### src/rtl/go_request_conditioner_if.sv
// ============================================================================
// Module : go_request_conditioner_if
// Brief  : Request inputs and go/status outputs of the go-request conditioner
// Rev    : 1.0  initial release
// ============================================================================
`default_nettype none

interface go_request_conditioner_if #(
    parameter int CNT_W = 8
);
    logic             sensor_raw;
    logic             emerg_raw;
    logic             fsm_busy;
    logic [1:0]       go_control;
    logic             sensor_pending;
    logic             emerg_pending;
    logic [CNT_W-1:0] req_count;

    modport master (
        output sensor_raw, emerg_raw, fsm_busy,
        input  go_control, sensor_pending, emerg_pending, req_count
    );

    modport slave (
        input  sensor_raw, emerg_raw, fsm_busy,
        output go_control, sensor_pending, emerg_pending, req_count
    );
endinterface

`default_nettype wire

### src/rtl/go_request_conditioner.sv
// ============================================================================
// Module : go_request_conditioner
// Brief  : Synchronises, debounces and latches sensor/emergency requests and
//          drives the 2-bit goControl bus of the intersection light FSM.
// Rev    : 1.0  initial release
// ============================================================================
`default_nettype none

module go_request_conditioner #(
    parameter int DEBOUNCE_CYCLES = 1000000,
    parameter int DB_W            = 20,
    parameter int MIN_WAIT_CYCLES = 150000000,
    parameter int WAIT_W          = 28,
    parameter int CNT_W           = 8
) (
    input  wire logic               clk,
    input  wire logic               resetn,
    go_request_conditioner_if.slave bus
);

    typedef enum logic [1:0] {
        S_IDLE   = 2'd0,
        S_WAIT   = 2'd1,
        S_ASSERT = 2'd2
    } state_t;

    localparam logic [DB_W-1:0]   DB_LAST   = DB_W'(DEBOUNCE_CYCLES - 1);
    localparam logic [WAIT_W-1:0] WAIT_LAST = WAIT_W'(MIN_WAIT_CYCLES - 1);

    // Channel index 0 is the car sensor, 1 is the emergency request.
    logic [1:0]        sync1_q, sync1_d;
    logic [1:0]        sync2_q, sync2_d;
    logic [1:0]        deb_q,   deb_d;
    logic [1:0]        pend_q,  pend_d;
    logic [DB_W-1:0]   cnt_q [2];
    logic [DB_W-1:0]   cnt_d [2];
    logic              busy_q,  busy_d;
    state_t            state_q, state_d;
    logic [WAIT_W-1:0] wcnt_q,  wcnt_d;
    logic [CNT_W-1:0]  req_q,   req_d;
    logic [1:0]        accept;
    logic              served;
    logic [CNT_W:0]    req_sum;

    always_comb begin
        sync1_d = {bus.emerg_raw, bus.sensor_raw};
        sync2_d = sync1_q;

        for (int i = 0; i < 2; i++) begin
            deb_d[i] = deb_q[i];
            cnt_d[i] = '0;
            if (sync2_q[i] != deb_q[i]) begin
                if (cnt_q[i] == DB_LAST) begin
                    deb_d[i] = sync2_q[i];
                end else begin
                    cnt_d[i] = cnt_q[i] + DB_W'(1);
                end
            end
        end

        accept = deb_d & ~deb_q;
        busy_d = bus.fsm_busy;
        served = bus.fsm_busy & ~busy_q;

        // A fresh accept outranks a serve landing on the same edge.
        pend_d = accept | (pend_q & {2{~served}});

        state_d = state_q;
        wcnt_d  = wcnt_q;
        if (accept[0] && (state_q == S_IDLE || served)) begin
            state_d = S_WAIT;
            wcnt_d  = '0;
        end else if (served) begin
            state_d = S_IDLE;
        end else if (state_q == S_WAIT) begin
            if (wcnt_q == WAIT_LAST) begin
                state_d = S_ASSERT;
            end else begin
                wcnt_d = wcnt_q + WAIT_W'(1);
            end
        end

        req_sum = {1'b0, req_q} + {{CNT_W{1'b0}}, accept[0]} + {{CNT_W{1'b0}}, accept[1]};
        req_d   = req_sum[CNT_W] ? {CNT_W{1'b1}} : req_sum[CNT_W-1:0];
    end

    always_ff @(posedge clk) begin
        if (!resetn) begin
            sync1_q <= '0;
            sync2_q <= '0;
            deb_q   <= '0;
            pend_q  <= '0;
            cnt_q[0] <= '0;
            cnt_q[1] <= '0;
            busy_q  <= 1'b0;
            state_q <= S_IDLE;
            wcnt_q  <= '0;
            req_q   <= '0;
        end else begin
            sync1_q <= sync1_d;
            sync2_q <= sync2_d;
            deb_q   <= deb_d;
            pend_q  <= pend_d;
            cnt_q[0] <= cnt_d[0];
            cnt_q[1] <= cnt_d[1];
            busy_q  <= busy_d;
            state_q <= state_d;
            wcnt_q  <= wcnt_d;
            req_q   <= req_d;
        end
    end

    assign bus.go_control     = {pend_q[1], state_q == S_ASSERT};
    assign bus.sensor_pending = pend_q[0];
    assign bus.emerg_pending  = pend_q[1];
    assign bus.req_count      = req_q;

endmodule

`default_nettype wire

### src/flat_wrapper.sv
// flat-port wrapper written by rule: the top's interface ports become plain ports
module go_request_conditioner_flat 
#(
    parameter int DEBOUNCE_CYCLES = 1000000,
    parameter int DB_W            = 20,
    parameter int MIN_WAIT_CYCLES = 150000000,
    parameter int WAIT_W          = 28,
    parameter int CNT_W           = 8
)
  (clk, resetn, bus_sensor_raw, bus_emerg_raw, bus_fsm_busy, bus_go_control, bus_sensor_pending, bus_emerg_pending, bus_req_count);
  go_request_conditioner_if #(.CNT_W(CNT_W)) bus_i ();
  input  wire logic clk;
  input  wire logic resetn;
  input wire logic [$bits(bus_i.sensor_raw)-1:0] bus_sensor_raw;
  input wire logic [$bits(bus_i.emerg_raw)-1:0] bus_emerg_raw;
  input wire logic [$bits(bus_i.fsm_busy)-1:0] bus_fsm_busy;
  output wire logic [$bits(bus_i.go_control)-1:0] bus_go_control;
  output wire logic [$bits(bus_i.sensor_pending)-1:0] bus_sensor_pending;
  output wire logic [$bits(bus_i.emerg_pending)-1:0] bus_emerg_pending;
  output wire logic [$bits(bus_i.req_count)-1:0] bus_req_count;
  assign bus_i.sensor_raw = bus_sensor_raw;
  assign bus_i.emerg_raw = bus_emerg_raw;
  assign bus_i.fsm_busy = bus_fsm_busy;
  assign bus_go_control = bus_i.go_control;
  assign bus_sensor_pending = bus_i.sensor_pending;
  assign bus_emerg_pending = bus_i.emerg_pending;
  assign bus_req_count = bus_i.req_count;
  go_request_conditioner #(.DEBOUNCE_CYCLES(DEBOUNCE_CYCLES), .DB_W(DB_W), .MIN_WAIT_CYCLES(MIN_WAIT_CYCLES), .WAIT_W(WAIT_W), .CNT_W(CNT_W)) u_core (.clk(clk), .resetn(resetn), .bus(bus_i));
endmodule
### config.mk
export PLATFORM = asap7
export DESIGN_NAME = go_request_conditioner_flat
export DESIGN_NICKNAME = d
export VERILOG_FILES = /design/src/rtl/go_request_conditioner_if.sv /design/src/rtl/go_request_conditioner.sv /design/src/flat_wrapper.sv
export SDC_FILE = /design/constraint.sdc
export NUM_CORES = 1
export LEC_CHECK = 0
export BUFFER_PORTS_ARGS = -buffer_cell BUFx2_ASAP7_75t_R
export CORE_ASPECT_RATIO = 0.7
export CORE_MARGIN = 1
export CORE_UTILIZATION = 61
export CORNER = BC
export CTS_CLUSTER_DIAMETER = 25
export DETAILED_ROUTE_END_ITERATION = 8
export PLACE_DENSITY_LB_ADDON = 0.25
export SLEW_MARGIN = 15
export SYNTH_ARGS = -nofsm -noshare
export SYNTH_HDL_FRONTEND = slang
export SYNTH_SLANG_ARGS = --single-unit
### constraint.sdc
# times in ps, capacitances in fF
create_clock -name clk -period 300 [get_ports clk]
set_input_delay 60 -clock clk [delete_from_list [all_inputs] [get_ports clk]]
set_output_delay 60 -clock clk [all_outputs]
set_load 5 [all_outputs]
==> impl_metrics.ini <==
[place]
io_buffer_count = 16
finalWeightedCongestion = 0.549
dp_hpwl_um = 647

[worst_setup_path]
reg2reg_launch_point = u_core.cnt_q[0][0]$_SDFF_PP0_
critical_path.startpoint_type = flip-flop
required_ps = 340
endpoint_kind = flip-flop
r2r_slack_ps = 36
cp-startpoint = u_core.cnt_q[0][0]$_SDFF_PP0_
worst-r2r-cell-count = 6
data_arrival_time_of_the_worst_path_ps = 304
critical_path_class = flip-flop to flip-flop
cp_max_fo = 7
end_of_the_worst_register_to_register_path = u_core.cnt_q[0][18]$_SDFF_PP0_

[clock_tree]
cts_tree = built
cts.path.max_buffers = 2
postCtsSetupBuffers = 0
cts.root.buffer_cell = BUFx4
insertion_delay_ps = 47
clock_sinks = 87
clk_pin_slew_worst_paths_ps = 18
cts_hold_buf = 0
cts_resized = 0
htreeDepth = 3
tritoncts.num_buffers = 9

[sta]
unrepaired_setup_endpoints_after_global_routing = false
skew_ps = 2.77
maxSlewHeadroom_pct = 67.4
timing.final.max_slew_violations = 0
timing_worst_slew_pin_value_ps = 104
report.final.setup_viol = 0
min_period_over_period_pct = 88.1
min_period_ps = 264
fmaxAchievable_mhz = 3780
final-hold-violation-count = 0
totalNegativeSetupSlack_ps = 0

[global_route]
globalRoute.totalOverflow = 0
global_route.usage.total_pct = 8.37
grt_max_degree = 23
via_count_of_the_first_global_routing_pass = 3481
wire_length_of_the_first_global_routing_pass_um = 1540

[cells_and_area]
seqCellArea_um2 = 25.4
area_delta_synth_final_pct = 6.59
multiInputGateArea_um2 = 30.7
final.fill_count = 478
finish.net_count = 460
final_layout_size_suffix_gt1_share_pct = 28.4
antenna_cells = 0
finish.utilization_pct = 66.2

[logic_synthesis]
largest_family_of_logic_cells_by_synthesized_area = simple AND/OR/NAND/NOR gates
yosys-top-cells-area = DFFHQNx1, AND3x1, NAND2x1
synth_top_area_share_pct = 43.3
synth.net_count = 442
post_synth_fa_ha_maj_area_fraction_pct = 0.671
synth_xor_area_share_pct = 4.95
synth.avg_cell_area_um2 = 0.134
synth-compound-area-share_pct = 11.1
synthesis.yosys.warnings = 1
synthDominantAreaCellType = DFFHQNx1
ys_ff_latch = 87
cell_area_after_synthesis_um2 = 58.6
yosys.area_share.simple_pct = 35.7
synth.lib_cells_used.distinct = 31
seq_area_frac_synth_pct = 43.3
post_synth_inst_count = 437

[drt]
m3_wire_len_um = 405
m2Wirelength_um = 405
drt_pass1_iterations = 3
dr_total_vias = 3843
wire_length_reported_by_the_detailed_router_um = 900
route.antenna.remaining_nets = 0
drc = 0
initial_drt_markers = 67
wire_per_inst_um = 1.74
route.m4.wl_um = 79
vias_per_cell = 7.42

[die]
floorplan.rows = 30
die_height_um = 10.2
die_width_um = 13.7
initial_core_util_pct = 62.1
core_region_area_um2 = 94.5
die_area_um2 = 140
ioPinCount = 17

[min_path]
worst_hold_path.endpoint = u_core.sync1_q[1]$_SDFF_PN0_
min-delay-path-class = primary input to flip-flop
min_delay_path_depth = 2
holdCritStartpoint = bus_emerg_raw

[run_status]
status = finished, final reports clean

[pwr]
power.leakage_nw = 39.0
ir_worst_vdd_mv = 3.00
power_per_cell_area_nw_per_um2 = 11300

[job]
number_of_max_cap_violations = 0
cells in the final DEF, fill, tap and decap left out, drive strengths merged:
master and n:
DFFHQN 87, AND3 47, BUF 37, NAND2 36, OR3 35, INV 31, AND2 28, OAI21 25
OR5 19, OR2 18, OA211 16, NOR2 13, XOR2 12, OR4 12, AND4 10, AO21 9
AND5 6, XNOR2 6, AOI21 3, OA21 3, MAJ 3, AO32 1, AOI211 1
registers in the layout, summed over array words and instances (netlist names):
signal / flops
u_core.wcnt_q: 28
u_core.deb_q: 2
u_core.state_q: 2
u_core.pend_q: 2
u_core.bus.req_count: 8
u_core.sync2_q: 2
u_core.busy_q: 1
u_core.cnt_q: 40
u_core.sync1_q: 2
worst max-delay path: stages, from the launching register on:
cell and delay, ps:
DFFHQNx1 49, OR5x1 44, OR5x1 52, OR4x1 42, OR3x1 28, XOR2x2 26
AND2x2 14
layer usage:
layer | GRT usage, % | vias up | part of all wire, %
M1 | - | 1580 | -
M3 | 14.8 | 166 | 45
M5 | 1.59 | 0 | 1.1
M6 | 0 | 0 | 0
M7 | 0 | - | 0
M2 | 20.9 | 2081 | 45
M4 | 3.59 | 16 | 8.8
kinds of logic after synthesis:
family          Yosys count
compound gates           58
xor+xnor                 18
fa+ha+maj                 3
buf+inv                  47
flops                    87
simple gates            224
power by group:
| group | total, mW | leakage [nW] | switching (mW) | internal, mW |
|---|---|---|---|---|
| Combinational | 0.0130 | 23.5 | 0.00802 | 0.00491 |
| Clock | 0.257 | 1.17 | 0.139 | 0.119 |
| Sequential | 0.437 | 14.3 | 0.00131 | 0.436 |
per-stage QoR:
stage | total power [mW] | instance area, um2 | hold WS (ps) | worst slack [ps] | cells
floorplan | 0.464 | 58.6 | 32.7 | 44.8 | 437
global placement | 0.467 | 61.0 | 34.2 | 37.1 | 504
detailed placement | 0.467 | 61.0 | 33.8 | 32.7 | 504
CTS | 0.711 | 62.5 | 22.0 | 36.0 | 518
global route | 0.723 | 62.5 | 20.3 | 29.0 | 518
finish | 0.708 | 62.5 | 23.2 | 35.6 | 518
worst max path at each step:
stage                                     end  depth (start not counted)
3_5_place_dp   u_core.cnt_q[0][18]$_SDFF_PP0_                          6
6_report       u_core.cnt_q[0][18]$_SDFF_PP0_                          6
3_3_place_gp   u_core.cnt_q[0][18]$_SDFF_PP0_                          6
5_1_grt        u_core.cnt_q[0][18]$_SDFF_PP0_                          6
4_1_cts        u_core.cnt_q[0][18]$_SDFF_PP0_                          6
2_1_floorplan  u_core.cnt_q[0][18]$_SDFF_PP0_                          7
Yosys cell counts:
library cell and number:
OR5x2 2, AOI211x1 1, BUFx2 14, XNOR2x2 5
OA21x2 3, OR3x4 1, OR2x4 4, NOR2x1 13
OR3x1 33, BUFx3 2, OA211x2 16, AND3x1 45
DFFHQNx1 87, OR5x1 17, AND2x2 28, AND5x1 6
AND4x1 10, INVx1 31, NAND2x1 36, XNOR2x1 1
XOR2x2 12, AND3x2 2, MAJx2 3, AO21x1 9
OAI21x1 25, OR2x2 14, OR4x1 10, AOI21x1 3
AO32x1 1, OR4x2 2, OR3x2 1
final cells by class:
type / count / share of cell area (%)
clock buffer: 14 / 2.45
inverter: 31 / 2.17
timing repair buffer: 23 / 2.85
sequential: 87 / 40.6
multi-input combinational: 303 / 49.1
tap: 60 / 2.80
No activity file was read; power rests on OpenSTA's default activity.
